The PDK used here is IHP SG13G2 with a modified .lib file: the timing, capacitance and power values were changed, while the .lef, .gds and wire RC files are unchanged. All results below are for the modified .lib, and differ from what the original PDK gives.

--- config.mk ---
export PLATFORM = ihp-sg13g2
export DESIGN_NAME = memory_arbiter
export DESIGN_NICKNAME = d
export VERILOG_FILES = /design/src/rtl/memory_arbiter.sv
export SDC_FILE = /design/constraint.sdc
export NUM_CORES = 1
export LEC_CHECK = 0
export BUFFER_PORTS_ARGS = -buffer_cell sg13g2_buf_4
export CAP_MARGIN = 0
export CORE_UTILIZATION = 43
export DETAILED_ROUTE_END_ITERATION = 8
export GPL_ROUTABILITY_DRIVEN = 1
export LIB_FILES = /design/modified/sg13g2_stdcell_typ_1p20V_25C.lib
export MAX_ROUTING_LAYER = Metal4
export PLACE_DENSITY = 0.84
export SLEW_MARGIN = 5
export SYNTH_ARGS = -nofsm -noshare
export SYNTH_HDL_FRONTEND = slang
export SYNTH_SLANG_ARGS = --single-unit
--- constraint.sdc ---
create_clock -name clock -period 1.85 [get_ports clock]
set_input_delay 0.555 -clock clock [delete_from_list [all_inputs] [get_ports clock]]
set_output_delay 0.555 -clock clock [all_outputs]
set_load 0.01 [all_outputs]
--- src/rtl/memory_arbiter.sv ---
`default_nettype none
// ============================================================================
// Module   : memory_arbiter
// Purpose  : Three-port arbiter and command sequencer for the single-port
//            ternary RAM. Port 0 = program loader, port 1 = CPU core,
//            port 2 = debug/monitor. Grants at most one command per cycle,
//            registers it onto the RAM and routes read data back to the
//            issuing port in issue order.
// Ports    : clock, reset           - clock / synchronous active-high reset
//            loader_priority        - port 0 wins over round-robin
//            req/we/lock [2:0]      - per-port request, write, burst hold
//            addr/wdata             - packed per-port address / write data
//            gnt [2:0]              - one-hot combinational grant
//            rvalid [2:0], rdata    - registered read return
//            mem_*                  - registered RAM command, RAM read data
// Revision : 1.0 - initial release
// ============================================================================
module memory_arbiter #(
  parameter int WORD_SIZE     = 9,
  parameter int MEM_ADDR_SIZE = 9,
  parameter int READ_LATENCY  = 1,
  parameter int MAX_BURST     = 4
) (
  input  logic                         clock,
  input  logic                         reset,
  input  logic                         loader_priority,
  input  logic [2:0]                   req,
  input  logic [2:0]                   we,
  input  logic [2:0]                   lock,
  input  logic [3*2*MEM_ADDR_SIZE-1:0] addr,
  input  logic [3*2*WORD_SIZE-1:0]     wdata,
  output logic [2:0]                   gnt,
  output logic [2:0]                   rvalid,
  output logic [2*WORD_SIZE-1:0]       rdata,
  output logic                         mem_write_enable,
  output logic                         mem_read_enable,
  output logic [2*MEM_ADDR_SIZE-1:0]   mem_address,
  output logic [2*WORD_SIZE-1:0]       mem_write_data,
  input  logic [2*WORD_SIZE-1:0]       mem_read_data
);

  localparam int         AW      = 2*MEM_ADDR_SIZE;
  localparam int         DW      = 2*WORD_SIZE;
  localparam logic [3:0] MAX_B   = 4'(MAX_BURST);

  logic [1:0] rr;            // last granted port
  logic [1:0] owner;         // port holding (or last holding) the burst
  logic [3:0] bcnt;          // consecutive grants to owner
  logic       granted_last;  // a grant was accepted in the previous cycle

  // Read tag pipeline; rvalid is the final stage held in one-hot form.
  logic       tag_v  [READ_LATENCY];
  logic [1:0] tag_id [READ_LATENCY];

  logic          gnt_any;
  logic [1:0]    gnt_idx;
  logic [1:0]    rr_c1, rr_c2;
  logic [AW-1:0] sel_addr;
  logic [DW-1:0] sel_wdata;

  function automatic logic [1:0] next_port(input logic [1:0] p);
    return (p == 2'd2) ? 2'd0 : p + 2'd1;
  endfunction

  // Grant selection: lock hold, then loader priority, then round-robin.
  always_comb begin
    gnt_any = 1'b0;
    gnt_idx = 2'd0;
    rr_c1   = next_port(rr);
    rr_c2   = next_port(rr_c1);
    if (!reset) begin
      if (req[owner] && lock[owner] && (bcnt < MAX_B)) begin
        gnt_any = 1'b1;
        gnt_idx = owner;
      end else if (loader_priority && req[0]) begin
        gnt_any = 1'b1;
        gnt_idx = 2'd0;
      end else if (req[rr_c1]) begin
        gnt_any = 1'b1;
        gnt_idx = rr_c1;
      end else if (req[rr_c2]) begin
        gnt_any = 1'b1;
        gnt_idx = rr_c2;
      end else if (req[rr]) begin
        gnt_any = 1'b1;
        gnt_idx = rr;
      end
    end
  end

  assign gnt = gnt_any ? (3'b001 << gnt_idx) : 3'b000;

  always_comb begin
    sel_addr  = addr[AW-1:0];
    sel_wdata = wdata[DW-1:0];
    case (gnt_idx)
      2'd1: begin
        sel_addr  = addr[2*AW-1:AW];
        sel_wdata = wdata[2*DW-1:DW];
      end
      2'd2: begin
        sel_addr  = addr[3*AW-1:2*AW];
        sel_wdata = wdata[3*DW-1:2*DW];
      end
      default: ;
    endcase
  end

  always_ff @(posedge clock) begin
    if (reset) begin
      rr               <= 2'd2;
      owner            <= 2'd0;
      bcnt             <= 4'd0;
      granted_last     <= 1'b0;
      mem_write_enable <= 1'b0;
      mem_read_enable  <= 1'b0;
      mem_address      <= '0;
      mem_write_data   <= '0;
      rvalid           <= 3'b000;
      rdata            <= '0;
      for (int i = 0; i < READ_LATENCY; i++) begin
        tag_v[i]  <= 1'b0;
        tag_id[i] <= 2'd0;
      end
    end else begin
      granted_last     <= gnt_any;
      mem_write_enable <= gnt_any & we[gnt_idx];
      mem_read_enable  <= gnt_any & ~we[gnt_idx];
      if (gnt_any) begin
        rr             <= gnt_idx;
        owner          <= gnt_idx;
        mem_address    <= sel_addr;
        mem_write_data <= sel_wdata;
        // Count only back-to-back grants to the same port; saturate so a
        // long-running sole requester cannot wrap back into lock hold.
        if (granted_last && (gnt_idx == owner))
          bcnt <= (bcnt == 4'hF) ? bcnt : bcnt + 4'd1;
        else
          bcnt <= 4'd1;
      end

      tag_v[0]  <= gnt_any & ~we[gnt_idx];
      tag_id[0] <= gnt_idx;
      for (int i = 1; i < READ_LATENCY; i++) begin
        tag_v[i]  <= tag_v[i-1];
        tag_id[i] <= tag_id[i-1];
      end

      // RAM data is sampled on the READ_LATENCY-th edge after the enable
      // edge, aligned with the tag leaving the last pipeline stage.
      rvalid <= tag_v[READ_LATENCY-1] ? (3'b001 << tag_id[READ_LATENCY-1]) : 3'b000;
      if (tag_v[READ_LATENCY-1])
        rdata <= mem_read_data;
    end
  end

endmodule
`default_nettype wire

--- ihp-sg13g2_excerpts/config.mk ---
# Excerpt of ihp-sg13g2/config.mk
# The design's config.mk overrides what is set with ?=.
export DONT_USE_CELLS += \
sg13g2_lgcp_1 \
sg13g2_sighold \
sg13g2_slgcp_1 \
sg13g2_dfrbp_2
export CORE_MARGIN ?= 17.5
export PLACE_DENSITY ?= 0.65
export MIN_ROUTING_LAYER    ?= Metal2
export MAX_ROUTING_LAYER    ?= Metal5
--- ihp-sg13g2_excerpts/tech.lef ---
# Excerpt of ihp-sg13g2/lef/sg13g2_tech.lef
LAYER Metal1
  TYPE ROUTING ;
  DIRECTION HORIZONTAL ;
  PITCH 0.42 ;
  WIDTH 0.16 ;
END Metal1
LAYER Metal2
  TYPE ROUTING ;
  DIRECTION VERTICAL ;
  PITCH 0.48 ;
  WIDTH 0.20 ;
END Metal2
LAYER Metal3
  TYPE ROUTING ;
  DIRECTION HORIZONTAL ;
  PITCH 0.42 ;
  WIDTH 0.20 ;
END Metal3
LAYER Metal4
  TYPE ROUTING ;
  DIRECTION VERTICAL ;
  PITCH 0.48 ;
  WIDTH 0.20 ;
END Metal4
LAYER Metal5
  TYPE ROUTING ;
  DIRECTION HORIZONTAL ;
  PITCH 0.42 ;
  WIDTH 0.20 ;
END Metal5
# Excerpt of ihp-sg13g2/lef/sg13g2_stdcell.lef
SITE CoreSite
  CLASS CORE ;
  SIZE 0.48 BY 3.78 ;
END CoreSite
--- ihp-sg13g2_excerpts/setRC.tcl ---
# Excerpt of ihp-sg13g2/setRC.tcl
# kohm/um and pF/um, for estimates until the routed wires are extracted.
set_layer_rc -layer Metal2 -resistance 2.53519E-03 -capacitance 1.69121E-04
set_layer_rc -layer Metal3 -resistance 1.54329E-03 -capacitance 1.82832E-04
set_layer_rc -layer Metal4 -resistance 6.31424E-04 -capacitance 1.66454E-04
set_layer_rc -layer Metal5 -resistance 6.84051E-04 -capacitance 8.57431E-05
set_wire_rc -signal -resistance 2.07259E-03 -capacitance 1.73072E-04
set_wire_rc -clock -resistance 2.48603E-03 -capacitance 1.44812E-04
--- ihp-sg13g2_excerpts/modified/cells.lib ---
/* Modified .lib (not the original IHP SG13G2 values) */
/* An excerpt, not the whole library; the values are the modified ones that the flow read. It holds,
   for a selection of cell families, the type with the most total area after synthesis of the first
   run. It also covers part of the worst setup path after synthesis of the first run. Delay tables
   are given for some arcs of that path, cut to the rows and columns near its slews and loads. Where
   several tables fit an arc's edges, the slowest sets its delay; tables that set no delay on this
   path are left out. The other tables are samples, cut to their first index points. Other cells,
   attributes and tables are omitted. */
/* /design/modified/sg13g2_stdcell_typ_1p20V_25C.lib (modified) */
library (sg13g2_stdcell_typ_1p20V_25C) {
  delay_model : table_lookup;
  capacitive_load_unit (1,pf);
  leakage_power_unit : "1pW";
  time_unit : "1ns";
  voltage_unit : "1V";
  nom_voltage : 1.2;
  power_lut_template (POWER_7x7ds1) {
    variable_1 : input_transition_time;
    variable_2 : total_output_net_capacitance;
  }
  lu_table_template (TIMING_DELAY_7x7ds1) {
    variable_1 : input_net_transition;
    variable_2 : total_output_net_capacitance;
  }
  power_lut_template (passive_POWER_7x1ds1) {
    variable_1 : input_transition_time;
  }
  cell (sg13g2_a21o_1) {
    area : 12.7008;
    pin (X) {
      direction : "output";
      function : "((A1*A2)+B1)";
      timing () {
        related_pin : "A2";
        timing_sense : positive_unate;
        timing_type : combinational;
        when : "!B1";
        cell_fall (TIMING_DELAY_7x7ds1) {
          index_1 ("0.0186, 0.0966, 0.174");
          index_2 ("0.001, 0.0234, 0.039");
          values ( \
            "0.0563097, 0.0924185, 0.112679", \
            "0.0738102, 0.110288, 0.130514", \
            "0.0859897, 0.123238, 0.14363" \
          );
        }
      }
    }
    pin (A1) {
      direction : "input";
      capacitance : 0.00402202;
    }
    pin (A2) {
      direction : "input";
      capacitance : 0.00415486;
    }
    pin (B1) {
      direction : "input";
      capacitance : 0.00389481;
    }
  }
  cell (sg13g2_a21oi_1) {
    area : 9.072;
    cell_leakage_power : 119.056;
    pin (Y) {
      direction : "output";
      function : "!((A1*A2)+B1)";
      internal_power () {
        related_pin : "B1";
        rise_power (POWER_7x7ds1) {
          index_1 ("0.0186, 0.0966");
          index_2 ("0.001, 0.0234");
          values ( \
            "0.00200635, 0.00240666", \
            "0.00195317, 0.00218401" \
          );
        }
      }
    }
    pin (A1) {
      direction : "input";
      capacitance : 0.0044606;
    }
    pin (A2) {
      direction : "input";
      capacitance : 0.00451325;
    }
    pin (B1) {
      direction : "input";
      capacitance : 0.00425987;
    }
  }
  cell (sg13g2_and2_1) {
    area : 9.072;
    cell_leakage_power : 166.508;
    pin (X) {
      direction : "output";
      function : "(A*B)";
      timing () {
        related_pin : "B";
        timing_sense : positive_unate;
        timing_type : combinational;
        cell_rise (TIMING_DELAY_7x7ds1) {
          index_1 ("0.0186, 0.0966");
          index_2 ("0.001, 0.0234");
          values ( \
            "0.0453532, 0.0894125", \
            "0.0651405, 0.109705" \
          );
        }
      }
    }
    pin (A) {
      direction : "input";
      capacitance : 0.00330533;
    }
    pin (B) {
      direction : "input";
      capacitance : 0.00329696;
    }
  }
  cell (sg13g2_buf_8) {
    area : 23.5872;
    cell_leakage_power : 671.909;
    pin (X) {
      direction : "output";
      function : "A";
      timing () {
        related_pin : "A";
        timing_sense : positive_unate;
        timing_type : combinational;
        cell_rise (TIMING_DELAY_7x7ds1) {
          index_1 ("0.0186, 0.0966");
          index_2 ("0.001, 0.1872");
          values ( \
            "0.0519595, 0.119701", \
            "0.087121, 0.155956" \
          );
        }
      }
    }
    pin (A) {
      direction : "input";
      capacitance : 0.0124204;
    }
  }
  cell (sg13g2_dfrbpq_1) {
    area : 48.9888;
    cell_leakage_power : 490.095;
    pin (Q) {
      direction : "output";
      function : "IQ";
      timing () {
        related_pin : "CLK";
        timing_sense : non_unate;
        timing_type : rising_edge;
        cell_rise (TIMING_DELAY_7x7ds1) {
          index_1 ("0.0186, 0.0966, 0.174");
          index_2 ("0.001, 0.0234, 0.039");
          values ( \
            "0.12036, 0.170598, 0.203951", \
            "0.14929, 0.199971, 0.233413", \
            "0.169055, 0.219643, 0.253077" \
          );
        }
      }
    }
    pin (CLK) {
      direction : "input";
      capacitance : 0.0034621;
      internal_power () {
        rise_power (passive_POWER_7x1ds1) {
          index_1 ("0.0186, 0.0966, 0.174");
          values ( \
            "0.00872697, 0.0084218, 0.00844265" \
          );
        }
      }
    }
    pin (D) {
      direction : "input";
      capacitance : 0.00177452;
    }
    pin (RESET_B) {
      direction : "input";
      capacitance : 0.00635832;
    }
    ff (IQ,IQN) {
      clear : "RESET_B'";
      clocked_on : "CLK";
      next_state : "D";
    }
  }
  cell (sg13g2_inv_1) {
    area : 5.4432;
    cell_leakage_power : 46.6224;
    pin (Y) {
      direction : "output";
      function : "!(A)";
      timing () {
        related_pin : "A";
        timing_sense : negative_unate;
        timing_type : combinational;
        cell_rise (TIMING_DELAY_7x7ds1) {
          index_1 ("0.0186, 0.0966, 0.174");
          index_2 ("0.001, 0.0234, 0.039");
          values ( \
            "0.0113106, 0.0466933, 0.0704754", \
            "0.0219084, 0.0700585, 0.0947881", \
            "0.0272026, 0.0885665, 0.11618" \
          );
        }
      }
    }
    pin (A) {
      direction : "input";
      capacitance : 0.00318287;
    }
  }
  cell (sg13g2_mux2_1) {
    area : 18.144;
    cell_leakage_power : 197.071;
    pin (X) {
      direction : "output";
      function : "(!S*A0)+(S*A1)";
      timing () {
        related_pin : "A0";
        timing_sense : positive_unate;
        timing_type : combinational;
        cell_rise (TIMING_DELAY_7x7ds1) {
          index_1 ("0.0186, 0.0966, 0.174");
          index_2 ("0.001, 0.0234, 0.039");
          values ( \
            "0.0466575, 0.0883638, 0.114579", \
            "0.0676308, 0.109534, 0.135806", \
            "0.081903, 0.124333, 0.15069" \
          );
        }
      }
    }
    pin (A0) {
      direction : "input";
      capacitance : 0.00322544;
    }
    pin (A1) {
      direction : "input";
      capacitance : 0.00334615;
    }
    pin (S) {
      direction : "input";
      capacitance : 0.00585836;
    }
  }
  cell (sg13g2_nand2_1) {
    area : 7.2576;
    cell_leakage_power : 61.7467;
    pin (Y) {
      direction : "output";
      function : "!(A*B)";
    }
    pin (A) {
      direction : "input";
      capacitance : 0.00323224;
    }
    pin (B) {
      direction : "input";
      capacitance : 0.00333549;
    }
  }
  cell (sg13g2_nand3_1) {
    area : 9.072;
    pin (Y) {
      direction : "output";
      function : "!(A*B*C)";
      timing () {
        related_pin : "C";
        timing_sense : negative_unate;
        timing_type : combinational;
        cell_fall (TIMING_DELAY_7x7ds1) {
          index_1 ("0.0186, 0.0966, 0.174");
          index_2 ("0.001, 0.0234, 0.039");
          values ( \
            "0.0531505, 0.179037, 0.265462", \
            "0.0770904, 0.2081, 0.294988", \
            "0.0928968, 0.23267, 0.320703" \
          );
        }
      }
    }
    pin (A) {
      direction : "input";
      capacitance : 0.00322534;
    }
    pin (B) {
      direction : "input";
      capacitance : 0.00337063;
    }
    pin (C) {
      direction : "input";
      capacitance : 0.00333667;
    }
  }
  cell (sg13g2_nor3_1) {
    area : 9.072;
    cell_leakage_power : 122.658;
    pin (Y) {
      direction : "output";
      function : "!(A+B+C)";
      timing () {
        related_pin : "A";
        timing_sense : negative_unate;
        timing_type : combinational;
        cell_rise (TIMING_DELAY_7x7ds1) {
          index_1 ("0.0186, 0.0966, 0.174");
          index_2 ("0.001, 0.0234");
          values ( \
            "0.0491306, 0.176385", \
            "0.0654976, 0.19391", \
            "0.0754374, 0.207797" \
          );
        }
      }
    }
    pin (A) {
      direction : "input";
      capacitance : 0.00445625;
    }
    pin (B) {
      direction : "input";
      capacitance : 0.00447294;
    }
    pin (C) {
      direction : "input";
      capacitance : 0.00429016;
    }
  }
  cell (sg13g2_o21ai_1) {
    area : 9.072;
    cell_leakage_power : 94.98;
    pin (Y) {
      direction : "output";
      function : "!((A1+A2)*B1)";
      timing () {
        related_pin : "A1";
        timing_sense : negative_unate;
        timing_type : combinational;
        cell_rise (TIMING_DELAY_7x7ds1) {
          index_1 ("0.0186, 0.0966, 0.174");
          index_2 ("0.001, 0.0234, 0.039");
          values ( \
            "0.0401049, 0.134176, 0.19859", \
            "0.057209, 0.153619, 0.218203", \
            "0.0683304, 0.170259, 0.235079" \
          );
        }
      }
      internal_power () {
        related_pin : "B1";
        rise_power (POWER_7x7ds1) {
          index_1 ("0.0186, 0.0966, 0.174");
          index_2 ("0.001, 0.0234, 0.039");
          values ( \
            "0.000845809, 0.0011023, 0.00109849", \
            "0.000769212, 0.00098442, 0.00100388", \
            "0.000843266, 0.000912174, 0.000980274" \
          );
        }
      }
    }
    pin (A1) {
      direction : "input";
      capacitance : 0.00488875;
    }
    pin (A2) {
      direction : "input";
      capacitance : 0.00484387;
    }
    pin (B1) {
      direction : "input";
      capacitance : 0.00465396;
    }
  }
  cell (sg13g2_or2_1) {
    area : 9.072;
    cell_leakage_power : 151.661;
    pin (X) {
      direction : "output";
      function : "(A+B)";
      timing () {
        related_pin : "A";
        timing_sense : positive_unate;
        timing_type : combinational;
        cell_rise (TIMING_DELAY_7x7ds1) {
          index_1 ("0.0186, 0.0966, 0.174");
          index_2 ("0.001, 0.0234, 0.039");
          values ( \
            "0.038893, 0.0844153, 0.114384", \
            "0.064536, 0.110419, 0.140425", \
            "0.0810729, 0.127556, 0.157533" \
          );
        }
      }
    }
    pin (A) {
      direction : "input";
      capacitance : 0.00239469;
    }
    pin (B) {
      direction : "input";
      capacitance : 0.00222821;
    }
  }
  cell (sg13g2_tiehi) {
    area : 7.2576;
    cell_leakage_power : 49.3562;
    pin (L_HI) {
      direction : "output";
      function : "1";
    }
  }
}
(results with the modified .lib)
### After elaboration in Yosys (flattened, before gate mapping)

Memory sizes are Yosys's and may differ from the RTL's.
Index checks and enable logic that the tools add are counted.

| operators by class | value |
|---|---|
| $add $sub $neg | 3 |
| multiply operators | 0 |
| divide/modulo/power cells | 0 |
| order comparisons | 6 |
| equality and inequality tests | 7 |
| shifts and indexed selects | 2 |
| muxes and demuxes | 38 |
| bitwise operators | 4 |
| reduce and logical (&&, ||, !) cells | 8 |

Operator list:

| operator | number |
|---|---|
| $pmux 18 s2 | 2 |
| $mux 1 | 18 |
| $mux 2 | 9 |
| $lt 2x3->1 const B | 5 |
| $bmux 1 s2 | 6 |
| $mux 4 | 2 |
| $eq 2x2->1 const B | 3 |
| $shl 1x2->3 const A | 2 |
| $add 2x1->2 const B | 2 |
| $add 4x1->4 const B | 1 |
| $eq 4x4->1 const B | 1 |
| $logic_and 1x1->1 | 4 |
| $lt 4x3->1 const B | 1 |
| $reduce_or 2->1 | 2 |
| $mux 3 | 1 |
| $and 1x1->1 | 2 |
| $eq 2x1->1 const B | 1 |
| $eq 2x2->1 | 1 |
| $ne 2x2->1 const B | 1 |
| $not 1->1 | 2 |
| $reduce_and 2->1 | 1 |
| $reduce_or 1->1 | 1 |

| storage, ports and cells | value |
|---|---|
| bits in registers | 68 |
| latch bits | 0 |
| RAM bits | 3 |
| ROM bits | 0 |
| input bits | 138 |
| output and inout bits | 62 |
| logic and storage cells | 80 |
| memories kept | 2 |

Memories:

| name | depth | bits a word | read ports | clocked after memory_dff | wr ports | RTL line | source |
|---|---|---|---|---|---|---|---|
| tag_id | 1 | 2 | 1 | 0 | 1 | 53 | `logic [1:0] tag_id [READ_LATENCY];` |
| tag_v | 1 | 1 | 1 | 0 | 1 | 52 | `logic tag_v [READ_LATENCY];` |

### Logic depth before layout (Yosys ltp)

Gate-level depths: netlist of the first run.

| logic depth | value |
|---|---|
| depth after elaboration | 16 |
| depth in mapped cells | 9 |
| mapped depth without buffers | 6 |

### Least setup slack after synthesis of the first run

Ideal clock, no wire load.

| timing | value |
|---|---|
| path kind | input -> output |
| from | in lock[2] |
| to | out gnt[0] |
| arrival | 1.263 ns |
| data required time | 1.295 ns |
| setup slack | 0.032 ns |
| stages on the path | 7 |
| path buffers | 2 |
| cells stage by stage | nand3_1 a21o_1 a21o_1 a221oi_1 buf_4 buf_8 and2_1 |

| on the way | value |
|---|---|
| cells in the longest elaborated chain, start to end | 8 |
| elaborated cells between the ends (all ways) | 10 |
| classes of those cells | 1 x shift; 7 x mux; 2 x reduce/logical |

RTL lines:

| element | RTL line | source |
|---|---|---|
| start: declaration | 29 | `input logic [2:0] lock,` |
| $bmux 1 s2 (*) | 72 | `if (req[owner] && lock[owner] && (bcnt < MAX_B)) begin` |
| $mux 1 (not written as such) (*) | 72 |  |
| $logic_and 1x1->1 (*) (2 in a row) | 72 |  |
| $mux 2 | 72 |  |
| $mux 2 | 71 | `if (!reset) begin` |
| $shl 1x2->3 | 91 | `assign gnt = gnt_any ? (3'b001 << gnt_idx) : 3'b000;` |
| $mux 3 (*) | 91 |  |
| end: declaration | 32 | `output logic [2:0] gnt,` |

Mark *: on every way between the ends. The rest lies on a longest branch, timed or not. The select of a mux whose other input is x is not followed.

### Worst setup path after layout of the first run

| timing | value |
|---|---|
| from | in req[2] |
| to | out gnt[0] |

| on the way | value |
|---|---|
| cells in the longest elaborated chain, start to end | 10 |
| elaborated cells between the ends (all ways) | 24 |
| classes of those cells | 1 x shift; 21 x mux; 2 x reduce/logical |

RTL lines:

| element | RTL line | source |
|---|---|---|
| start: declaration | 27 | `input logic [2:0] req,` |
| $bmux 1 s2 | 84 | `end else if (req[rr]) begin` |
| $mux 1 (not written as such) | 84 |  |
| $mux 2 | 84 |  |
| $mux 2 | 81 | `end else if (req[rr_c2]) begin` |
| $mux 2 | 78 | `end else if (req[rr_c1]) begin` |
| $mux 2 | 75 | `end else if (loader_priority && req[0]) begin` |
| $mux 2 | 72 |  |
| $mux 2 | 71 |  |
| $shl 1x2->3 | 91 |  |
| $mux 3 (*) | 91 |  |

Marks and branches as above.

### Use of the excerpt's cells after synthesis of the first run

Instances and area:

| library cell | number | total area (sq um) |
|---|---|---|
| dfrbpq_1 | 69 | 3,380.2 |
| a21oi_1 | 79 | 716.7 |
| o21ai_1 | 41 | 372.0 |
| nand2_1 | 42 | 304.8 |
| buf_8 | 7 | 165.1 |
| nor3_1 | 9 | 81.6 |
| and2_1 | 5 | 45.4 |
| nand3_1 | 5 | 45.4 |
| inv_1 | 8 | 43.5 |
| a21o_1 | 3 | 38.1 |
| mux2_1 | 2 | 36.3 |
| or2_1 | 3 | 27.2 |
| tiehi | 1 | 7.3 |
| other types (15) | 106 | 1,113.4 |
| all cells | 380 | 6,377.0 |

### Worst setup path after synthesis of the first run, arc by arc

Ideal clock, no wire load.

| launch | value |
|---|---|
| path kind | input -> output |
| arrival at the input port | 0.5550 ns |

Arc by arc:

| library cell | timing arc | edges | input transition (ns) | fanout | load (pF) | cell delay (ns) | output arrival (ns) |
|---|---|---|---|---|---|---|---|
| nand3_1 | C->Y | rise->fall | 0.0000 | 4 | 0.0173 | 0.1381 | 0.6931 |
| a21o_1 | A1->X | fall->fall | 0.1558 | 2 | 0.0085 | 0.0892 | 0.7823 |
| a21o_1 | A2->X | fall->fall | 0.0250 | 2 | 0.0089 | 0.0705 | 0.8528 |
| a221oi_1 | B2->Y | fall->rise | 0.0250 | 2 | 0.0095 | 0.1037 | 0.9565 |
| buf_4 | A->X | rise->rise | 0.1044 | 10 | 0.0546 | 0.1490 | 1.1054 |
| buf_8 | A->X | rise->rise | 0.0670 | 10 | 0.0457 | 0.0902 | 1.1956 |
| and2_1 | B->X | rise->rise | 0.0352 | 1 | 0.0100 | 0.0673 | 1.2629 |

| at the end point | value |
|---|---|
| arrival | 1.2629 ns |
| data required time | 1.2950 ns |
| setup slack | 0.0321 ns |

(results with the modified .lib)
==> impl_metrics.tcl, run 1 <==
set metrics [dict create \
    drv_fanout 1 \
    yosysUniqueCellTypes 28 \
    hold_slack_ps 213 \
    cts_tree "done" \
    clk_latency_ps 360 \
    num_rows 31 \
    fp.dieH_um 157 \
    cts-resized-gates 0 \
    finalHoldViolCount 0 \
    finalNetCount 822 \
    yosysSeqAreaShare_pct 53.0 \
    wl_um 18900 \
    design_power_total_uw 3430 \
    drtIter0Drc 248 \
    finalSetupViolations 0 \
    drive_gt1_share_pct 33.9 \
    tap_cells 0 \
    die_area_um2 24600 \
    final_cell_mix "buf_4, a21oi_1, dfrbpq_1, tiehi" \
    grt_max_degree 17 \
    gp_congestion 0.799 \
    grt_pass1_vias 4067 \
    pwr-share-comb_pct 17.0 \
    vias_per_cell 5.46 \
    start_util_pct 44.8 \
    grt_antenna_before_repair 0 \
    clock_skew_ps 3.99 \
    antenna_left 0 \
    avgSynthCellArea_um2 16.8 \
    syn_area_um2 6380 \
    max_slew_margin_pct 90.8 \
    postCtsHoldBufs 0 \
    clk_pin_slew_ps 40 \
    rsz0062_at_grt "false" \
    instances_no_fill 693 \
    drc_errors 0 \
    syn_inst 380 \
    finalCritPeriodShare_pct 96.9 \
    hold_class "reg -> reg" \
    worstPathRequired_ps 1290 \
    status "complete, but fails checks" \
    pin_count 200 \
    finalCriticalPeriod_ps 1790 \
    synth_seq_cells 69 \
    p_sw_share_pct 26.5 \
    endpoint_kind "primary output" \
    worstSetupStartpointType "input port" \
    worst_pin_slew_ps 232 \
    drv_slew 0 \
    path_class "in -> out" \
    fin_setup_tns_ps 0 \
    p_int_uw 2520 \
    via_count 3786 \
    arrival_ps 1240 \
    grt_usage_pct 14.5 \
    syn_to_final_growth_pct 61.3 \
    clock.fmax_ghz 0.558 \
    critPathMaxFanout 4 \
    cts_buffers 17 \
    num_antenna_cells 0 \
    htreeDepth 4 \
    die_w_um 157 \
    p_switching_uw 910 \
    first_pass_iters 4 \
    cts.path.max_buffers 2 \
    grt_overflow 0 \
    powerDensity_nw_per_um2 333 \
    violations "max-fanout violations" \
    hpwl_um 16000 \
    ir_drop_uv 4770 \
    power.share.sequential_pct 51.6 \
    drt-wirelength-per-cell_um 27.3 \
    io_buffer_count 199 \
    clock_power_share_pct 31.4 \
    placed_cells 663 \
    cts_sinks 69 \
    grt_pass1_wl_um 28300 \
    layout_commonest_cell "buf_4" \
    core_um2 14200 \
    p_leak_uw 0.311 \
    root_buffer "buf_4" \
    yosys_warnings 1 \
    cap_violations 0 \
]
[logic make-up (layout without fill, tap and decap cells)]
kind of cell,Yosys count,after routing,share of synthesized area (%)
DFF,69,69,53.0
other,1,69,0.114
AOI/OAI and AO/OA,162,162,25.6
buffers and inverters,39,284,6.23
and+or+nand+nor,107,107,14.5
muxes,2,2,0.569
[stage by stage]
stage / cell area [um^2] / setup WS [ps] / utilization [%]
5_1_grt: 10300 / 2.14 / 72.3
4_1_cts: 10300 / 47.8 / 72.1
2_1_floorplan: 6870 / 32.1 / -
3_5_place_dp: 9770 / -15.1 / 68.7
3_3_place_gp: 9770 / 53.5 / 68.7
6_report: 10300 / 56.7 / 72.3
[timing repair]
item | 4_1_cts | 5_1_grt
endpoints found under the hold margin | 0 | 0
setup buffers | 0 | 2
endpoints found under the setup margin | 0 | 2
[critical path: stages]
cell and delay (ps):
buf_4 70, nand3b_1 70, nand4_1 90, buf_1 100, nand2_1 80, a221oi_1 120
and2_1 80, buf_4 80
[power by group through the flow]
| stage | clock (uW) | combinational (uW) | sequential [uW] |
|---|---|---|---|
| after CTS | 1100 | 576 | 1770 |
| after global routing | 1170 | 635 | 1780 |
| after floorplan | 0 | 256 | 1790 |
| after global placement | 0 | 561 | 1780 |
| final | 1080 | 581 | 1770 |
| after detailed placement | 0 | 574 | 1780 |
[flip-flops by register name, indices dropped and copies added (netlist names)]
register	flops
owner	1
mem_write_data	18
tag_id	2
rvalid	3
mem_write_enable	1
mem_address	18
rr	2
granted_last	1
mem_read_enable	1
rdata	18
bcnt	4
[final timing paths]
path	slack (ps)	to	depth (start not counted)	startpoint
worst max-delay path	60	gnt[0]	8	req[2]
worst min-delay path	210	rvalid[1]	1	tag_id[0][1]
worst max register to register	380	mem_write_data[16]	10	rr[1]
worst min register to register	210	rvalid[1]	1	tag_id[0][1]
[metal layers]
layer	vias to the layer above	wire [um]	global-route usage [%]
Metal1	1986	-	-
Metal2	1717	9150	23.9
Metal3	83	9340	18.2
Metal4	0	431	0.111
Metal5	-	0	-
[synthesized netlist by cell type]
cell type | count | area, um^2
a21o_1 | 3 | 38.1
a21oi_1 | 79 | 717
a221oi_1 | 22 | 319
a22oi_1 | 17 | 184
and2_1 | 5 | 45.4
and3_1 | 1 | 12.7
and4_1 | 2 | 29.0
buf_1 | 19 | 138
buf_2 | 4 | 36.3
buf_4 | 1 | 14.5
buf_8 | 7 | 165
dfrbpq_1 | 69 | 3380
inv_1 | 8 | 43.5
mux2_1 | 2 | 36.3
nand2_1 | 42 | 305
nand2b_1 | 20 | 181
nand3_1 | 5 | 45.4
nand3b_1 | 3 | 38.1
nand4_1 | 3 | 32.7
nor2_1 | 7 | 50.8
nor2b_1 | 4 | 36.3
nor3_1 | 9 | 81.6
nor3_2 | 1 | 16.3
nor4_1 | 1 | 10.9
o21ai_1 | 41 | 372
or2_1 | 3 | 27.2
or3_1 | 1 | 12.7
tiehi | 1 | 7.26
[layout make-up]
| class | count | area [um^2] |
|---|---|---|
| fillers | 616 | 3940 |
| flip-flops and latches | 69 | 3380 |
| tie cells | 69 | 501 |
| clock buffers | 28 | 492 |
| multi-input cells | 271 | 2590 |
| inverters | 8 | 43.5 |
| repair buffers | 248 | 3280 |
Note: power is estimated with default switching activity, not from simulation.
==> inputs of run 2 (changes only) <==
--- a/config.mk
+++ b/config.mk
@@ -7,6 +7,7 @@
 export LEC_CHECK = 0
 export BUFFER_PORTS_ARGS = -buffer_cell sg13g2_buf_4
 export CAP_MARGIN = 0
+export CORE_MARGIN = 20
 export CORE_UTILIZATION = 43
 export DETAILED_ROUTE_END_ITERATION = 8
 export GPL_ROUTABILITY_DRIVEN = 1
==> constraint.sdc (replaced) <==
create_clock -name clock -period 1.85 [get_ports clock]
set_input_delay 0.185 -clock clock [delete_from_list [all_inputs] [get_ports clock]]
set_output_delay 0.185 -clock clock [all_outputs]
set_load 0.01 [all_outputs]
(results with the modified .lib)
==> run 2 against run 1 <==
Sequential share of layout area decreased by 4.1 points. Critical path type is now reg -> reg. Non-clock buffer count rose by 93. The run still ends with max-fanout violations unresolved. Utilization increased by 10 points.
==> impl_metrics.tcl, run 2 (synthesis gave the netlist of run 1 again) <==
set metrics [dict create \
    die_w_um 162 \
    clk_pin_slew_ps 30 \
    antenna_left 0 \
    drc_errors 0 \
    fp.dieH_um 162 \
    cap_violations 0 \
    grt_pass1_vias 4603 \
    grt_pass1_wl_um 35700 \
    core_um2 14200 \
    clock_power_share_pct 29.9 \
    grt_overflow 0 \
    p_sw_share_pct 27.3 \
    fin_setup_tns_ps 0 \
    p_int_uw 2620 \
    p_leak_uw 0.276 \
    worstPathRequired_ps 2120 \
    pin_count 200 \
    placed_cells 665 \
    ir_drop_uv 5320 \
    crit_slowest_cell "dlygate4sd3_1" \
    hold_slack_ps 14.8 \
    cts.path.max_buffers 2 \
    wl_um 24500 \
    io_buffer_count 199 \
    num_rows 31 \
    path_cells "nand3_1 > a21o_1 > a21o_1 > a221oi_1 > buf_2 > buf_1 > nand2_1 > a21oi_1 > dlygate4sd3_1" \
    hpwl_um 16600 \
    path_class "reg -> reg" \
    powerDensity_nw_per_um2 306 \
    root_buffer "buf_4" \
    finalNetCount 915 \
    layout_commonest_cell "buf_4" \
    grt_max_degree 17 \
    start_util_pct 44.8 \
    endpoint_kind "flop" \
    vias_per_cell 5.90 \
    clk_latency_ps 360 \
    drv_slew 0 \
    pwr-share-comb_pct 20.8 \
    status "complete, but fails checks" \
    use_metal3_pct 18.4 \
    final_util_pct 82.6 \
    gp_congestion 0.822 \
    finalCritPeriodShare_pct 92.4 \
    grt_use_metal2_pct 32.2 \
    hold_class "in -> reg" \
    cts_buffers 17 \
    drtIter0Drc 421 \
    cts_sinks 69 \
    violations "max-fanout violations" \
    final_cell_mix "buf_4, dlygate4sd3_1, a21oi_1, dfrbpq_1, tiehi" \
    worstSetupStartpointType "flop" \
    instances_no_fill 786 \
    via_count 4636 \
    top_usage_layer "Metal2" \
    critPathMaxFanout 8 \
    critical-path-max-stage-delay_ps 350 \
    first_pass_iters 4 \
    finalCriticalPeriod_ps 1710 \
    cts_tree "done" \
    finalHoldViolCount 0 \
    path_buf_inv 3 \
    reg_top3 "mem_address x18, mem_write_data x18, rdata x18" \
    arrival_ps 1970 \
    finalSetupViolations 0 \
    grt_usage_pct 17.3 \
    max_slew_margin_pct 83.9 \
    clock_skew_ps 5.29 \
    worst_pin_slew_ps 403 \
    grt_use_metal4_pct 0.891 \
    power.share.sequential_pct 49.3 \
    syn_to_final_growth_pct 84.3 \
    crit_path_frequent_cell "a21o_1" \
    critical_path.top_delay_family "buffers and inverters" \
    die_area_um2 26200 \
    drv_fanout 1 \
    grt_antenna_before_repair 0 \
    p_switching_uw 984 \
    tap_cells 0 \
    htreeDepth 4 \
    r2r_setup_slack_ps 140 \
    rsz0062_at_grt "false" \
    num_antenna_cells 0 \
    drive_gt1_share_pct 29.6 \
    clock.fmax_ghz 0.585 \
    drt-wirelength-per-cell_um 31.2 \
]
run 2: worst register-to-register path: cells and delay by family, from the launching register on:
family	cells	stage delay (ps)
compound gates	4	370
buf+inv	3	700
simple gates	2	350
flops	1	210
run 2: routing by layer:
layer / routed length (um) / share of wire, % / vias up
Metal1: - / - / 2171
Metal2: 11900 / 49 / 2158
Metal3: 10600 / 43 / 307
Metal4: 1980 / 8.1 / 0
Metal5: 0 / 0 / -
run 2: area by class of cell:
type | count | area [um^2]
clock buffer | 28 | 492
multi-input combinational | 271 | 2590
timing repair buffer | 341 | 4740
sequential | 69 | 3380
inverter | 8 | 43.5
tie | 69 | 501
fill | 440 | 2480
run 2: final timing paths:
check / to / start / cells after the start
worst min register to register: rvalid[2] / tag_id[0][0] / 1
worst max register to register: mem_address[5] / owner[1] / 9
worst max-delay path: mem_address[5] / owner[1] / 9
worst min-delay path: mem_write_enable / we[2] / 3
run 2: power by group through the flow:
stage / Clock [uW] / Sequential (uW) / Combinational (uW)
6_report: 1080 / 1770 / 749
5_1_grt: 1150 / 1780 / 796
4_1_cts: 1090 / 1770 / 700
3_5_place_dp: 0 / 1780 / 575
3_3_place_gp: 0 / 1780 / 562
2_1_floorplan: 0 / 1790 / 256
run 2: per-stage QoR:
stage	area [um^2]	setup slack [ps]	total power [uW]
after floorplan	6870	769	2040
after global placement	9770	426	2340
after detailed placement	9770	377	2360
after CTS	11700	79.9	3560
after global routing	11800	62.4	3730
final	11800	141	3600
run 2: repair_timing:
action                                  in CTS  in global routing
endpoints found under the setup margin       0                  8
hold buffers                                87                  3
gates resized for setup                      0                  2
hold endpoints to repair                    61                  2
setup buffers                                0                  3
